`src/rtl/step_sequencer_pkg.sv`:
```
// ============================================================================
// Module   : step_sequencer_pkg
// Brief    : Shared types and constants for the step/direction sequencer.
// Revision : 1.0
// ============================================================================
`default_nettype none

package step_sequencer_pkg;

    localparam int DEFAULT_COUNT_W  = 32;
    localparam int DEFAULT_PERIOD_W = 16;

    localparam logic [7:0] c_MIN_TIME = 8'd1;

    typedef enum logic [1:0] {
        IDLE      = 2'd0,
        DIR_SETUP = 2'd1,
        STEP_HIGH = 2'd2,
        STEP_LOW  = 2'd3
    } step_seq_state_t;

    function automatic logic [7:0] clamp_min(input logic [7:0] value);
        return (value < c_MIN_TIME) ? c_MIN_TIME : value;
    endfunction

endpackage

`default_nettype wire

```
`src/rtl/step_seq_downcounter.sv`:
```
// ============================================================================
// Module   : step_seq_downcounter
// Brief    : Loadable down-counter that stops at zero and flags it.
// Revision : 1.0
// ============================================================================
`default_nettype none

module step_seq_downcounter #(
    parameter int WIDTH = 8
) (
    input  logic             clk,
    input  logic             resetn,
    input  logic             i_load,
    input  logic [WIDTH-1:0] i_load_value,
    input  logic             i_enable,
    output logic             o_zero
);

    logic [WIDTH-1:0] r_count;

    always_ff @(posedge clk or negedge resetn) begin
        if (!resetn) begin
            r_count <= '0;
        end else if (i_load) begin
            r_count <= i_load_value;
        end else if (i_enable && (r_count != '0)) begin
            r_count <= r_count - WIDTH'(1);
        end
    end

    assign o_zero = (r_count == '0);

endmodule

`default_nettype wire

```
`src/rtl/step_sequencer.sv`:
```
// ============================================================================
// Module   : step_sequencer
// Brief    : Command-driven step/dir pulse generator for the microstepper.
//            Optional signed position tracking: STEP_SEQUENCER_POSITION_EN.
// Revision : 1.0
// ============================================================================
`default_nettype none

module step_sequencer
    import step_sequencer_pkg::*;
#(
    parameter int COUNT_W  = DEFAULT_COUNT_W,
    parameter int PERIOD_W = DEFAULT_PERIOD_W
) (
    input  logic                clk,
    input  logic                resetn,
    input  logic                cmd_valid,
    output logic                cmd_ready,
    input  logic                cmd_dir,
    input  logic [COUNT_W-1:0]  cmd_steps,
    input  logic [PERIOD_W-1:0] cmd_period,
    input  logic [7:0]          config_step_width,
    input  logic [7:0]          config_dir_setup,
    input  logic                abort,
    output logic                step,
    output logic                dir,
    output logic                busy,
    output logic                done,
    output logic                aborted,
`ifdef STEP_SEQUENCER_POSITION_EN
    input  logic                position_clear,
    output logic [COUNT_W-1:0]  position,
`endif
    output logic [COUNT_W-1:0]  steps_remaining
);

    step_seq_state_t     r_state, w_next;
    logic                r_dir, r_done, r_aborted, r_abort_pend;
    logic [COUNT_W-1:0]  r_remaining;
    logic [7:0]          r_width;
    logic [PERIOD_W-1:0] r_period;

    logic                w_accept, w_dir_change, w_enter_high, w_end;
    logic                w_phase_zero, w_period_zero;
    logic                w_phase_load_en, w_phase_en, w_period_en;
    logic [7:0]          w_cmd_width, w_cmd_setup, w_phase_load;
    logic [PERIOD_W-1:0] w_width_plus1, w_cmd_period, w_period_load;

    assign w_cmd_width   = clamp_min(config_step_width);
    assign w_cmd_setup   = clamp_min(config_dir_setup);
    assign w_width_plus1 = PERIOD_W'(w_cmd_width) + PERIOD_W'(1);
    assign w_cmd_period  = (cmd_period < w_width_plus1) ? w_width_plus1 : cmd_period;

    assign w_accept      = (r_state == IDLE) && cmd_valid;
    assign w_dir_change  = (cmd_dir != r_dir);
    assign w_enter_high  = (w_next == STEP_HIGH) && (r_state != STEP_HIGH);
    assign w_end         = (r_state != IDLE) && (w_next == IDLE);

    // Timers are loaded with N-1 so the zero flag marks the last cycle of a phase.
    assign w_phase_load_en = w_enter_high || ((r_state == IDLE) && (w_next == DIR_SETUP));
    assign w_phase_load    = (r_state == IDLE) ? ((w_dir_change ? w_cmd_setup : w_cmd_width) - 8'd1)
                                               : (r_width - 8'd1);
    assign w_period_load   = ((r_state == IDLE) ? w_cmd_period : r_period) - PERIOD_W'(1);
    assign w_phase_en      = (r_state == DIR_SETUP) || (r_state == STEP_HIGH);
    assign w_period_en     = (r_state == STEP_HIGH) || (r_state == STEP_LOW);

    step_seq_downcounter #(.WIDTH(8)) u_phase_timer (
        .clk          (clk),
        .resetn       (resetn),
        .i_load       (w_phase_load_en),
        .i_load_value (w_phase_load),
        .i_enable     (w_phase_en),
        .o_zero       (w_phase_zero)
    );

    step_seq_downcounter #(.WIDTH(PERIOD_W)) u_period_timer (
        .clk          (clk),
        .resetn       (resetn),
        .i_load       (w_enter_high),
        .i_load_value (w_period_load),
        .i_enable     (w_period_en),
        .o_zero       (w_period_zero)
    );

    always_ff @(posedge clk or negedge resetn) begin
        if (!resetn) begin
            r_state <= IDLE;
        end else begin
            r_state <= w_next;
        end
    end

    always_comb begin
        w_next = r_state;
        case (r_state)
            IDLE: begin
                if (cmd_valid && (cmd_steps != '0)) begin
                    w_next = w_dir_change ? DIR_SETUP : STEP_HIGH;
                end
            end
            DIR_SETUP: begin
                if (abort) begin
                    w_next = IDLE;
                end else if (w_phase_zero) begin
                    w_next = STEP_HIGH;
                end
            end
            STEP_HIGH: begin
                // A pending abort only takes effect once the pulse is complete.
                if (w_phase_zero) begin
                    w_next = (abort || r_abort_pend) ? IDLE : STEP_LOW;
                end
            end
            STEP_LOW: begin
                if (abort) begin
                    w_next = IDLE;
                end else if (w_period_zero) begin
                    w_next = (r_remaining != '0) ? STEP_HIGH : IDLE;
                end
            end
            default: w_next = IDLE;
        endcase
    end

    always_comb begin
        cmd_ready = (r_state == IDLE);
        busy      = (r_state != IDLE);
        step      = (r_state == STEP_HIGH);
    end

    always_ff @(posedge clk or negedge resetn) begin
        if (!resetn) begin
            r_dir        <= 1'b0;
            r_done       <= 1'b0;
            r_aborted    <= 1'b0;
            r_abort_pend <= 1'b0;
            r_remaining  <= '0;
            r_width      <= c_MIN_TIME;
            r_period     <= '0;
        end else begin
            r_done       <= 1'b0;
            r_aborted    <= 1'b0;
            r_abort_pend <= (r_state == STEP_HIGH) && (w_next == STEP_HIGH) && (abort || r_abort_pend);
            if (w_accept) begin
                r_width  <= w_cmd_width;
                r_period <= w_cmd_period;
                if (cmd_steps == '0) begin
                    r_remaining <= '0;
                    r_done      <= 1'b1;
                end else begin
                    r_dir       <= cmd_dir;
                    r_remaining <= (w_next == STEP_HIGH) ? (cmd_steps - COUNT_W'(1)) : cmd_steps;
                end
            end else if (w_enter_high) begin
                r_remaining <= r_remaining - COUNT_W'(1);
            end
            if (w_end) begin
                r_done    <= 1'b1;
                r_aborted <= abort || r_abort_pend;
            end
        end
    end

`ifdef STEP_SEQUENCER_POSITION_EN
    logic [COUNT_W-1:0] r_position;
    logic [COUNT_W-1:0] w_pos_delta;

    // On every STEP_HIGH entry r_dir already holds the direction of that step.
    assign w_pos_delta = r_dir ? COUNT_W'(1) : '1;

    always_ff @(posedge clk or negedge resetn) begin
        if (!resetn) begin
            r_position <= '0;
        end else if (position_clear) begin
            r_position <= w_enter_high ? w_pos_delta : '0;
        end else if (w_enter_high) begin
            r_position <= r_position + w_pos_delta;
        end
    end

    assign position = r_position;
`endif

    assign dir             = r_dir;
    assign done            = r_done;
    assign aborted         = r_aborted;
    assign steps_remaining = r_remaining;

endmodule

`default_nettype wire

```
`config.mk`:
```
export PLATFORM = asap7
export DESIGN_NAME = step_sequencer
export DESIGN_NICKNAME = d
export VERILOG_FILES = /design/src/rtl/step_sequencer_pkg.sv /design/src/rtl/step_seq_downcounter.sv /design/src/rtl/step_sequencer.sv
export SDC_FILE = /design/constraint.sdc
export NUM_CORES = 1
export LEC_CHECK = 0
export ABC_AREA = 1
export BUFFER_PORTS_ARGS = -buffer_cell BUFx2_ASAP7_75t_R
export CAP_MARGIN = 20
export CORE_ASPECT_RATIO = 1.4
export CORE_MARGIN = 1.2
export CORE_UTILIZATION = 28
export CORNER = TC
export CTS_CLUSTER_DIAMETER = 10
export DETAILED_ROUTE_END_ITERATION = 6
export GPL_TIMING_DRIVEN = 0
export REMOVE_ABC_BUFFERS = 1
export SLEW_MARGIN = 20
export SYNTH_ARGS = -nofsm -noshare
export SYNTH_HDL_FRONTEND = slang
export SYNTH_HIERARCHICAL = 1
export SYNTH_MINIMUM_KEEP_SIZE = 0
export SYNTH_SLANG_ARGS = --single-unit
```
`constraint.sdc`:
```
# times in ps, capacitances in fF
create_clock -name clk -period 730 [get_ports clk]
set_input_delay 73 -clock clk [delete_from_list [all_inputs] [get_ports clk]]
set_output_delay 73 -clock clk [all_outputs]
set_load 2 [all_outputs]
```
# Yosys cells after proc, flatten, opt, wreduce, memory -nomap -nowiden
# Index checks and enable logic that the tools add are counted.
# Widths: inputs -> output; s select.
[op_classes] n_reduce_logical=27 muxes=28 div_mod_pow=0 eq_ne=7 mul=0 n_lt_le_gt_ge=3 bitwise_logic=1 n_addsub=8 n_shift=0
[ops] op="$mux 32" count=4
[ops] op="$mux 16" count=4
[ops] op="$reduce_bool 32->1" count=2
[ops] op="$sub 32x1->32 const B" count=2
[ops] op="$mux 8" count=6
[ops] op="$logic_not 32->1" count=1
[ops] op="$sub 16x1->16 const B" count=2
[ops] op="$sub 8x1->8 const B" count=3
[ops] op="$mux 2" count=9
[ops] op="$logic_not 16->1" count=1
[ops] op="$lt 16x9->1" count=1
[ops] op="$lt 8x1->1 const B" count=2
[ops] op="$reduce_bool 16->1" count=1
[ops] op="$add 8x1->9 const B" count=1
[ops] op="$logic_and 1x1->1" count=9
[ops] op="$logic_not 8->1" count=1
[ops] op="$pmux 2 s4" count=1
[ops] op="$reduce_bool 2->1" count=4
[ops] op="$reduce_bool 8->1" count=1
[ops] op="$eq 2x2->1 const B" count=3
[ops] op="$eq 2x1->1 const B" count=2
[ops] op="$logic_not 2->1" count=2
[ops] op="$logic_or 1x1->1" count=4
[ops] op="$mux 1" count=4
[ops] op="4 further kinds" count=4
[totals] romBits=0 n_memories=0 word_cells=84 register_bits=86 mem_bits_rw=0 in_bits=69 latchBits=0 output_inout_bits=38

# Depth between registers and ports, before layout
# Gate-level depths: netlist (run 1).
[depth] word_depth=9 mapped_depth=23 depth_no_buf=23

# Cells and area by module
# The synthesis (run 1) kept the hierarchy.
[by_module_without_submodules] mod="step_sequencer" instances=1 seq_area_each_um2=23.503 area_per_inst_um2=97.336 cells_each=826
[by_module_without_submodules] mod="step_seq_downcounter at u_period_timer" instances=1 seq_area_each_um2=6.065 area_per_inst_um2=22.162 cells_each=171
[by_module_without_submodules] mod="step_seq_downcounter at u_phase_timer" instances=1 seq_area_each_um2=3.033 area_per_inst_um2=10.177 cells_each=76

# Worst setup path after synthesis (run 1)
# Ideal clock, no wire load.
[synth_timing] kind="input to register" startpoint="input port cmd_steps[6]" endpoint="register u_phase_timer.r_count[1]" setup_time_ps=26.5 required_ps=703.5 t_arrival_ps=516.5 path_buffers=4 slack_ps=187.0 stages=17 path_cell_list="INVx1 NAND2x1 OR3x1 OR4x1 NOR2x1 AOI21x1 BUFx4f AND2x2 OAI21x1 NOR2x1 BUFx2 AO21x1 BUFx2 AOI21x1 BUFx12f NOR2x2 AOI21x1"
[synth_via] elab_chain_len=8 word_cells_on_any_way=11 cone_classes="eq/ne (2); mux (3); reduce/logical (6)"
[synth_rtl] element="from (decl)" line="step_sequencer.sv:20" text="input logic [COUNT_W-1:0] cmd_steps,"
[synth_rtl] element="$reduce_bool 32->1 *" line="step_sequencer.sv:97" text="if (cmd_valid && (cmd_steps != '0)) begin"
[synth_rtl] element="$logic_and 1x1->1 *" line="step_sequencer.sv:97"
[synth_rtl] element="$mux 2 *" line="step_sequencer.sv:97"
[synth_rtl] element="$pmux 2 s4 *" line="step_sequencer.sv:95" text="case (r_state)"
[synth_rtl] element="$eq 2x2->1 *" line="step_sequencer.sv:56" text="assign w_enter_high = (w_next == STEP_HIGH) && (r_state != STEP_HIGH);"
[synth_rtl] element="$logic_and 1x1->1 *" line="step_sequencer.sv:56"
[synth_rtl] element="via w_enter_high" line="step_sequencer.sv:43" text="logic w_accept, w_dir_change, w_enter_high, w_end;"
[synth_rtl] element="$logic_or 1x1->1 *" line="step_sequencer.sv:60" text="assign w_phase_load_en = w_enter_high || ((r_state == IDLE) && (w_next == DIR_SETUP));"
[synth_rtl] element="via w_phase_load_en" line="step_sequencer.sv:45" text="logic w_phase_load_en, w_phase_en, w_period_en;"
[synth_rtl] element="$mux 8 / $reduce_bool 2->1 (equally long branches)"
[synth_rtl] element="to (signal assigned)" line="step_seq_downcounter.sv:25" text="r_count <= i_load_value;"
[synth_rtl] element="to (signal assigned)" line="step_seq_downcounter.sv:27" text="r_count <= r_count - WIDTH'(1);"
[synth_rtl] element="to (decl)" line="step_seq_downcounter.sv:19" text="logic [WIDTH-1:0] r_count;"
# Mark *: on every way through the listed nets, which the timed path passes. The rest lies on a longest branch.
# A chain may end at the register's enable or synchronous reset.

# Final worst setup path (run 1)
[layout_timing] startpoint="register r_state[1]" endpoint="register u_phase_timer.r_count[0]"
[layout_via] elab_chain_len=7 word_cells_on_any_way=22 cone_classes="eq/ne (6); mux (9); reduce/logical (7)"
[layout_rtl] element="from (decl)" line="step_sequencer.sv:37" text="step_seq_state_t r_state, w_next;"
[layout_rtl] element="from (signal assigned)" line="step_sequencer.sv:89" text="r_state <= w_next;"
[layout_rtl] element="$mux 2, on equally long branches" line="step_sequencer.sv:117, step_sequencer.sv:104"
[layout_rtl] element="$mux 2, on equally long branches" line="step_sequencer.sv:115, step_sequencer.sv:102"
[layout_rtl] element="$pmux 2 s4" line="step_sequencer.sv:95"
[layout_rtl] element="$eq 2x2->1 / $eq 2x1->1 (equally long branches)" line="step_sequencer.sv:56, step_sequencer.sv:60"
[layout_rtl] element="$logic_and 1x1->1, on equally long branches" line="step_sequencer.sv:56, step_sequencer.sv:60"
[layout_rtl] element="$logic_or 1x1->1 *" line="step_sequencer.sv:60"
[layout_rtl] element="via w_phase_load_en" line="step_sequencer.sv:45"
[layout_rtl] element="$mux 8 / $reduce_bool 2->1 (equally long branches)"
# Marks and branches as above.

==> metrics.cfg, run 1 <==
[pwr]
ir_worst_vdd_mv=0.8064
leakage_nw=133.6
power_density_nw_per_um2=1768

[place]
dp_hpwl_mm=2.480
place_ws_ps=-16.09
io_buffers=106
place_area_um2=146.0
gp_congestion=0.5444

[global_route]
grt.total_usage_pct=6.515
grt_max_degree=56
overflow=0
grt_first_pass_wirelength_mm=4.825
grt_pass1_vias=9252

[timing]
rsz0062_at_grt=false
hold_ws_ps=12.46
period_share_pct=93.37
slew_viol_final=0
final_hold_viol_count=0
max_slew_margin_pct=43.56
skew_ps=4.926
min_period_ps=681.6
fmax_ghz=1.467
setup_viol=0
fin_ws_ps=48.38
worst_pin_slew_ps=180.6

[yosys]
synthDistinctLibCells=43
syn_avg_cell_area_um2=0.1209
synth_warnings=34
synth_ff_type=DFFASRHQNx1
synthCells=1073
ys_seq_area_share_pct=25.14
ys_seq_elements=86
async_flop_share_pct=100.0
mappedNetlistArea_um2=129.7

[critical_path]
slowest_stage=DFFASRHQNx1
critPathRequiredTime_ps=767
critPathArrivalTime_ps=718
endpoint_kind=flop
cp-start-kind=flop
crit_chain=AND3x1, BUFx10, INVx1, AOI21x1, BUFx6f, AND2x2, OAI21x1, NOR2x1, AO21x1, AOI21x1, BUFx6f, INVx1, NAND2x1, OAI21x1
cp_max_fo=13
path_class=reg -> reg
critPathMaxStageDelay_ps=82

[route]
wl_m4_um=196
routed_via_density=6.613
drt_wl_total_mm=3.054
first_iter_violations=98
routedWlPerCell_um=2.115
m2_length_mm=1.131
drc=0
first_pass_iters=4
vias=9549
wl_m3_mm=1.657
ant_nets=0

[die]
die_area_um2=573.6
core_um2=455.6
die_y_um=27.86
num_io_pins=107
rows=93
die_w_um=20.59
initial_core_util_pct=28.46

[finish]
fin_nets=1322
layout_common_cells=INVx1, NOR2x1, NAND2x1, BUFx2, AO21x1
syn_to_final_growth_pct=14.51
drive_above_1_share_pct=26.31
fin_area_um2=148.5
final_common_cell=INVx1
diodes=0

[clock_tree]
root_buffer=BUFx8
post_cts_resized=0
path_clk_slew_ps=19
cts_buffers=9
cts.path.max_buffers=2
clk_latency_ps=59
clock_sinks=86
htreeDepth=3
cts_tree=done

[min_path]
min_path_type=in -> async

[run]
maxCapViolations=0

[status]
status=finished, final reports clean

## logic make-up after synthesis
logic type      Yosys count  synth area share (%)
compound gates          295                 24.92
xor+xnor                 49                 6.094
fa+ha+maj                 1                0.1012
buf+inv                 192                 8.174
flops                    86                 25.14
other cells               3                0.1012
simple gates            447                 35.47
## stage by stage
stage | TNS [ps] | power, W | utilization (%) | std cells
6_report | 0 | 0.0002625 | 32.59 | 1444
5_1_grt | 0 | 0.0002723 | 32.59 | 1444
4_1_cts | 0 | 0.0002656 | 32.53 | 1442
3_5_place_dp | -154.7 | 0.0001610 | 32.05 | 1426
3_3_place_gp | -35944 | 0.0001595 | 31.33 | 1410
2_1_floorplan | -16832 | 0.0001427 | - | 1118
## worst max-delay path: cells and delay by family (launching register included)
| kind | cells | cell delay [ps] |
|---|---|---|
| AOI/OAI and AO/OA | 5 | 221 |
| buffers and inverters | 5 | 175 |
| and+or+nand+nor | 4 | 166 |
| DFF | 1 | 82 |
## state kept, by name (all words and copies together), names as in the netlist
| register | count |
|---|---|
| aborted | 1 |
| dir | 1 |
| done | 1 |
| r_abort_pend | 1 |
| r_period | 16 |
| r_state | 2 |
| r_width | 8 |
| steps_remaining | 32 |
| u_period_timer/r_count | 16 |
| u_phase_timer/r_count | 8 |
## cell usage after synthesis, types with 3 or more instances
library cell  number  area (um^2)
OAI21x1           84        9.798
NOR3x1             8        1.283
BUFx6f             6       0.8748
NOR2x1           114        9.973
OR3x1             17        1.487
BUFx2             26        1.895
INVx2              6       0.3499
OR2x2              5       0.4374
XNOR2x2            8        1.283
AO21x1            88        7.698
AO22x1             5       0.6561
OR4x1              8       0.8165
AO32x1            14        1.633
AOI22x1           20        2.916
OA21x2            17        1.735
AOI21x1           63        7.348
XOR2x2            38        6.094
AND2x2            67        5.861
AND4x1            12        1.225
DFFASRHQNx1       86        32.60
NAND2x1          109        9.535
NAND2x2           23        3.353
TIEHIx1            3       0.1312
AND3x1            21        1.837
NOR2x2            15        2.187
INVx1            147        6.430
NAND3x1           38        6.094
## per-layer routing
metal	GRT usage [%]	share of wire [%]	vias to the layer above
M1	-	-	3782
M2	13.52	37	5341
M3	14.83	54	377
M4	1.567	6.4	49
M5	1.412	2.3	0
M6	0	0	0
M7	0	0	-
## path summary, 6_finish.rpt
| check | start | to | slack [ps] | depth (start not counted) |
|---|---|---|---|---|
| setup / recovery | r_state[1] | u_phase_timer/r_count[0] | 48 | 14 |
| hold / removal | resetn | r_width[2] | 12 | 1 |
| setup reg to reg | r_state[1] | u_phase_timer/r_count[0] | 48 | 14 |
| hold reg to reg | steps_remaining[8] | steps_remaining[8] | 59 | 1 |
| max in group asynchronous | resetn | steps_remaining[5] | 652 | 2 |
| min in group clk | cmd_period[14] | r_period[14] | 38 | 2 |
## area by class of cell
cell class	count	area, um^2
clock buffers	9	1.575
clock inverters	7	0.5978
fillers	2227	307.1
inverters	154	6.882
multi-input cells	792	86.34
flip-flops and latches	86	32.60
well taps	186	5.424
tie cells	86	3.762
repair buffers	124	11.31
## where the power goes
part	switching (W)	internal, W
Combinational	0.0000311	0.0000170
Sequential	0.000000160	0.000109
Clock	0.0000582	0.0000466
Total	0.0000894	0.000173
## what timing repair did
| item | in CTS | in global routing |
|---|---|---|
| hold buffers | 0 | 0 |
| setup endpoints to repair | 0 | 10 |
| setup buffers | 0 | 1 |
Power figures use the tool's default switching activity.
==> run 2, diff against run 1 <==
- REMOVE_ABC_BUFFERS: 1 -> unset
==> run 2 against run 1 <==
Power rose by 4.5%; count of clock-buffer cells in the layout rose by 3; die area did not move; flip-flop and latch count did not move; register-to-register slack improved by 54 ps; fmax rose by 8.6%; non-clock buffer count rose by 22; utilization rose by 0.26 points; final cell count rose by 1.5%.
==> metrics.cfg, run 2 (synthesis gave the netlist of run 1 again) <==
[finish]
fin_nets=1344  ; was 1322
syn_to_final_growth_pct=15.44  ; was 14.51%
final_common_cell=INVx1  ; unchanged
seqCellArea_um2=32.60  ; unchanged
multi_input_area_um2=86.34  ; unchanged
drive_above_1_share_pct=27.50  ; was 26.31%
num-fill-cells=2253  ; was 2227
diodes=0  ; unchanged
layout_common_cells=INVx1, BUFx2, NOR2x1, NAND2x1, AO21x1  ; was INVx1, NOR2x1, NAND2x1, BUFx2, AO21x1
largest_reg_flops=32  ; unchanged
fin_area_um2=149.7  ; was 148.5 um^2

[timing]
hold_ws_ps=23.42  ; was 12.46 ps
min_period_ps=627.8  ; was 681.6 ps
setup_tns_ps=0  ; unchanged
final_hold_viol_count=0  ; unchanged
setup_viol=0  ; unchanged
period_share_pct=86.01  ; was 93.37%
skew_ps=4.306  ; was 4.926 ps
fmax_ghz=1.593  ; was 1.467 GHz
max_slew_margin_pct=72.19  ; was 43.56%
worst_pin_slew_ps=89.00  ; was 180.6 ps
rsz0062_at_grt=false  ; unchanged
slew_viol_final=0  ; unchanged

[pwr]
comb_power_share_pct=18.0  ; was 18.4%
leakage_nw=134.2  ; was 133.6 nW
ir_worst_vdd_mv=0.8291  ; was 0.8064 mV
seqPwrFrac_pct=40.0  ; was 41.7%
switching_share_pct=32.20  ; was 34.06%
pwr-share-clk_pct=42.0  ; was 39.9%
power_density_nw_per_um2=1832  ; was 1768 nW/um^2
p_int_w=0.0001858  ; was 0.0001730 W
switchingPower_w=0.00008830  ; was 0.00008941 W

[die]
rows=93  ; unchanged
num_io_pins=107  ; unchanged
core_um2=455.6  ; unchanged
initial_core_util_pct=28.46  ; unchanged
die_y_um=27.86  ; unchanged
die_area_um2=573.6  ; unchanged
die_w_um=20.59  ; unchanged

[critical_path]
critPathArrivalTime_ps=669  ; was 718 ps
slowest_stage=DFFASRHQNx1  ; unchanged
cp_max_fo=15  ; was 13
cp-start-kind=flop  ; unchanged
endpoint_kind=flop  ; unchanged
critPathMaxStageDelay_ps=77  ; was 82 ps
critPathRequiredTime_ps=771  ; was 767 ps
path_class=reg -> reg  ; unchanged
crit_chain=NAND2x1, NOR2x2, NAND3x1, INVx1, AND3x1, AND4x1, INVx1, OAI21x1, AOI21x1, OAI21x1, NOR2x1, BUFx2, INVx1, BUFx2, BUFx2, AOI21x1, OAI21x1  ; was AND3x1, BUFx10, INVx1, AOI21x1, BUFx6f, AND2x2, OAI21x1, NOR2x1, AO21x1, AOI21x1, BUFx6f, INVx1, NAND2x1, OAI21x1

[place]
io_buffers=106  ; unchanged
gp_congestion=0.5734  ; was 0.5444
dp_hpwl_mm=2.749  ; was 2.480 mm
place_area_um2=147.2  ; was 146.0 um^2

[route]
drc=0  ; unchanged
routed_via_density=6.641  ; was 6.613
vias=9736  ; was 9549
first_pass_iters=4  ; unchanged
first_iter_violations=181  ; was 98
drt_wl_total_mm=3.294  ; was 3.054 mm
ant_nets=0  ; unchanged
routedWlPerCell_um=2.247  ; was 2.115 um

[clock_tree]
clk_latency_ps=58  ; was 59 ps
cts_buffers=9  ; unchanged
clock_sinks=86  ; unchanged
root_buffer=BUFx8  ; unchanged
cts_tree=done  ; unchanged
htreeDepth=3  ; unchanged
path_clk_slew_ps=19  ; about the same
cts.path.max_buffers=2  ; unchanged
post_cts_resized=0  ; unchanged
ctsHoldBuffers=0  ; unchanged
cts_setup_buffers=0  ; unchanged

[global_route]
grt.total_usage_pct=6.985  ; was 6.515%
overflow=0  ; unchanged
grt_first_pass_wirelength_mm=5.044  ; was 4.825 mm
grt_max_degree=37  ; was 56
grt_pass1_vias=9268  ; was 9252

[status]
status=finished, final reports clean  ; unchanged

[run]
maxCapViolations=0  ; unchanged

[min_path]
min_path_type=in -> async  ; unchanged

run 2: cell count changes in the layout (fill, tap and decap cells not counted), sizes merged:
cell	change
BUF	+25
INV	-3
run 2: worst max-delay path: cells and delay by family, from the launching register on:
kind / cells / cell delay (ps)
AO/OA/AOI/OAI: 5 / 110
AND/OR/NAND/NOR: 6 / 201
flip-flops: 1 / 77
buffers and inverters: 6 / 208
run 2: path summary, 6_finish.rpt:
path,from,endpoint,slack (ps),cells past startpoint
worst min register to register,steps_remaining[6],steps_remaining[6],58,1
min in group clk,cmd_dir,dir,37,2
max in group asynchronous,resetn,r_width[0],615,2
worst max-delay path,u_period_timer/r_count[6],u_period_timer/r_count[12],102,17
worst max register to register,u_period_timer/r_count[6],u_period_timer/r_count[12],102,17
worst min-delay path,resetn,r_period[6],23,1
run 2: metal layers:
metal | part of all wire, % | track usage [%] | wire length [um] | vias up
M1 | - | - | - | 3829
M2 | 35 | 13.91 | 1162 | 5435
M3 | 53 | 15.45 | 1739 | 431
M4 | 9.7 | 2.732 | 318 | 41
M5 | 2.2 | 1.679 | 74 | 0
M6 | 0 | 0 | 0 | 0
M7 | 0 | 0 | 0 | -
run 2: power groups by stage:
stage | logic [W] | clock network [W] | registers [W]
CTS | 0.0000496 | 0.000117 | 0.000110
finish | 0.0000494 | 0.000115 | 0.000110
detailed placement | 0.0000496 | 0 | 0.000113
global placement | 0.0000479 | 0 | 0.000113
floorplan | 0.0000315 | 0 | 0.000113
global route | 0.0000521 | 0.000121 | 0.000109
run 2: metrics by stage:
| stage | setup slack, ps | util [%] | std cells | total power, W |
|---|---|---|---|---|
| finish | 102.2 | 32.86 | 1466 | 0.0002742 |
| global route | 69.50 | 32.86 | 1466 | 0.0002828 |
| CTS | 101.2 | 32.86 | 1466 | 0.0002764 |
| detailed placement | 84.28 | 32.32 | 1450 | 0.0001623 |
| global placement | 85.00 | 32.15 | 1448 | 0.0001611 |
| floorplan | 187.0 | - | 1156 | 0.0001442 |
run 2: layout make-up:
cell class | instances | share of cell area (%)
clock inverters | 4 | 0.2338
flip-flops and latches | 86 | 21.78
multi-input cells | 792 | 57.68
well taps | 186 | 3.623
repair buffers | 108 | 5.688
plain buffers | 38 | 2.493
inverters | 154 | 4.588
tie cells | 86 | 2.513
clock buffers | 12 | 1.403
==> run 3, diff against run 2 <==
--- a/config.mk
+++ b/config.mk
@@ -10,4 +10,3 @@
 export CAP_MARGIN = 20
-export CORE_ASPECT_RATIO = 1.4
-export CORE_MARGIN = 1.2
+export CORE_MARGIN = 1.5
 export CORE_UTILIZATION = 28
--- a/constraint.sdc
+++ b/constraint.sdc
@@ -4,2 +4,2 @@
 set_output_delay 73 -clock clk [all_outputs]
-set_load 2 [all_outputs]
+set_load 5 [all_outputs]
==> run 3 against run 2 <==
Sequential share of layout area is 0.13 points higher; fmax down 2.1%; non-clock buffer count unchanged; clock skew rose by 0.64 ps; sequential power barely moved; global-route usage is 0.49 points lower; final cell count down 1.9%; die area rose by 4.8%.
==> metrics.cfg, run 3 (synthesis gave the netlist of run 1 again) <==
[global_route]
overflow=0  ; unchanged
grt.total_usage_pct=6.492  ; was 6.985%
grt_pass1_vias=9187  ; was 9268
grt_max_degree=41  ; was 37
grt_first_pass_wirelength_mm=5.002  ; was 5.044 mm

[critical_path]
cp-start-kind=flop  ; unchanged
slowest_stage=DFFASRHQNx1  ; unchanged
crit_buf_inv=6  ; unchanged
critPathArrivalTime_ps=680  ; was 669 ps
critPathRequiredTime_ps=769  ; was 771 ps
crit_chain=NAND2x2, NOR2x2, NAND3x1, INVx1, AND3x1, AND4x1, INVx1, OAI21x1, AOI21x1, OAI21x1, NOR2x1, BUFx2, INVx1, BUFx2, BUFx2, AOI21x1, OAI21x1  ; was NAND2x1, NOR2x2, NAND3x1, INVx1, AND3x1, AND4x1, INVx1, OAI21x1, AOI21x1, OAI21x1, NOR2x1, BUFx2, INVx1, BUFx2, BUFx2, AOI21x1, OAI21x1
cp_max_fo=15  ; unchanged
endpoint_kind=flop  ; unchanged
critical-path-top-delay-family=buffers and inverters  ; unchanged
path_class=reg -> reg  ; unchanged
critPathMaxStageDelay_ps=84  ; was 77 ps

[clock_tree]
cts.path.max_buffers=2  ; unchanged
htreeDepth=3  ; unchanged
cts_buffers=9  ; unchanged
clk_latency_ps=60  ; was 58 ps
ctsHoldBuffers=0  ; unchanged
post_cts_resized=0  ; unchanged
clock_sinks=86  ; unchanged
cts_tree=done  ; unchanged
cts_setup_buffers=0  ; unchanged
path_clk_slew_ps=18  ; was 19 ps
root_buffer=BUFx8  ; unchanged

[place]
place_area_um2=146.4  ; was 147.2 um^2
place_ws_ps=82.79  ; was 84.28 ps
dp_hpwl_mm=2.661  ; was 2.749 mm
gp_congestion=0.5672  ; was 0.5734
io_buffers=106  ; unchanged
dp_cells=1422  ; was 1450

[timing]
worst_pin_slew_ps=91.06  ; was 89.00 ps
setup_tns_ps=0  ; unchanged
min_period_ps=641.4  ; was 627.8 ps
setup_viol=0  ; unchanged
fin_ws_ps=88.61  ; was 102.2 ps
skew_ps=4.948  ; was 4.306 ps
period_share_pct=87.86  ; was 86.01%
slew_viol_final=0  ; unchanged
rsz0062_at_grt=false  ; unchanged
hold_ws_ps=20.04  ; was 23.42 ps
final_hold_viol_count=0  ; unchanged
fmax_ghz=1.559  ; was 1.593 GHz
max_slew_margin_pct=71.54  ; was 72.19%

[route]
first_iter_violations=171  ; was 181
drc=0  ; unchanged
routed_via_density=6.782  ; was 6.641
ant_nets=0  ; unchanged
drt_wl_total_mm=3.234  ; was 3.294 mm
routedWlPerCell_um=2.249  ; was 2.247 um
vias=9753  ; was 9736
first_pass_iters=4  ; unchanged

[finish]
largest_reg_flops=32  ; unchanged
stdcell_count=1438  ; was 1466
final_common_cell=INVx1  ; unchanged
diodes=0  ; unchanged
drive_above_1_share_pct=27.50  ; unchanged
syn_to_final_growth_pct=14.74  ; was 15.44%
layout_common_cells=INVx1, BUFx2, NOR2x1, NAND2x1, AO21x1  ; unchanged
fin_nets=1344  ; unchanged
fin_area_um2=148.8  ; was 149.7 um^2

[die]
die_w_um=24.52  ; was 20.59 um
die_y_um=24.52  ; was 27.86 um
core_um2=458.4  ; was 455.6 um^2
num_io_pins=107  ; unchanged
die_area_um2=601.2  ; was 573.6 um^2
rows=79  ; was 93
initial_core_util_pct=28.29  ; was 28.46%

[run]
maxCapViolations=0  ; unchanged

[status]
status=finished, final reports clean  ; unchanged

[pwr]
leakage_nw=134.1  ; was 134.2 nW
power_density_nw_per_um2=1814  ; was 1832 nW/um^2
ir_worst_vdd_mv=0.9898  ; was 0.8291 mV

[min_path]
min_path_type=in -> async  ; unchanged

-- run 3: layer usage --
| metal | global-route usage [%] | vias up | routed length [um] |
|---|---|---|---|
| M7 | 0 | - | 0 |
| M6 | 0 | 0 | 7 |
| M5 | 1.707 | 4 | 112 |
| M4 | 3.034 | 66 | 315 |
| M3 | 13.07 | 439 | 1598 |
| M2 | 13.87 | 5417 | 1199 |
| M1 | - | 3827 | - |
-- run 3: path summary, 6_finish.rpt --
path	start	to	slack (ps)	depth (start not counted)
setup / recovery	u_period_timer/r_count[0]	u_period_timer/r_count[10]	89	17
hold / removal	resetn	u_period_timer/r_count[2]	20	1
setup reg to reg	u_period_timer/r_count[0]	u_period_timer/r_count[10]	89	17
hold reg to reg	steps_remaining[7]	steps_remaining[7]	58	1
max in group asynchronous	resetn	r_width[0]	578	3
min in group clk	cmd_dir	dir	36	2
-- run 3: where the power goes --
part,internal [W],switching (W),total [W]
combinational,0.0000179,0.0000314,0.0000495
clock,0.0000532,0.0000576,0.000111
sequential,0.000109,0.000000166,0.000110
-- run 3: through the flow --
| step | power, W | utilization (%) |
|---|---|---|
| after floorplan | 0.0001442 | - |
| after global placement | 0.0001612 | 31.77 |
| after detailed placement | 0.0001624 | 31.94 |
| after CTS | 0.0002722 | 32.46 |
| after global routing | 0.0002791 | 32.46 |
| final | 0.0002699 | 32.46 |
-- run 3: area by class of cell --
cell class	count	area, um^2
tie cells	86	3.762
repair buffers	108	8.515
clock buffers	11	1.852
inverters	154	6.867
plain buffers	38	3.732
flip-flops and latches	86	32.60
multi-input cells	792	86.34
well taps	158	4.607
clock inverters	5	0.5103
fillers	2231	309.6
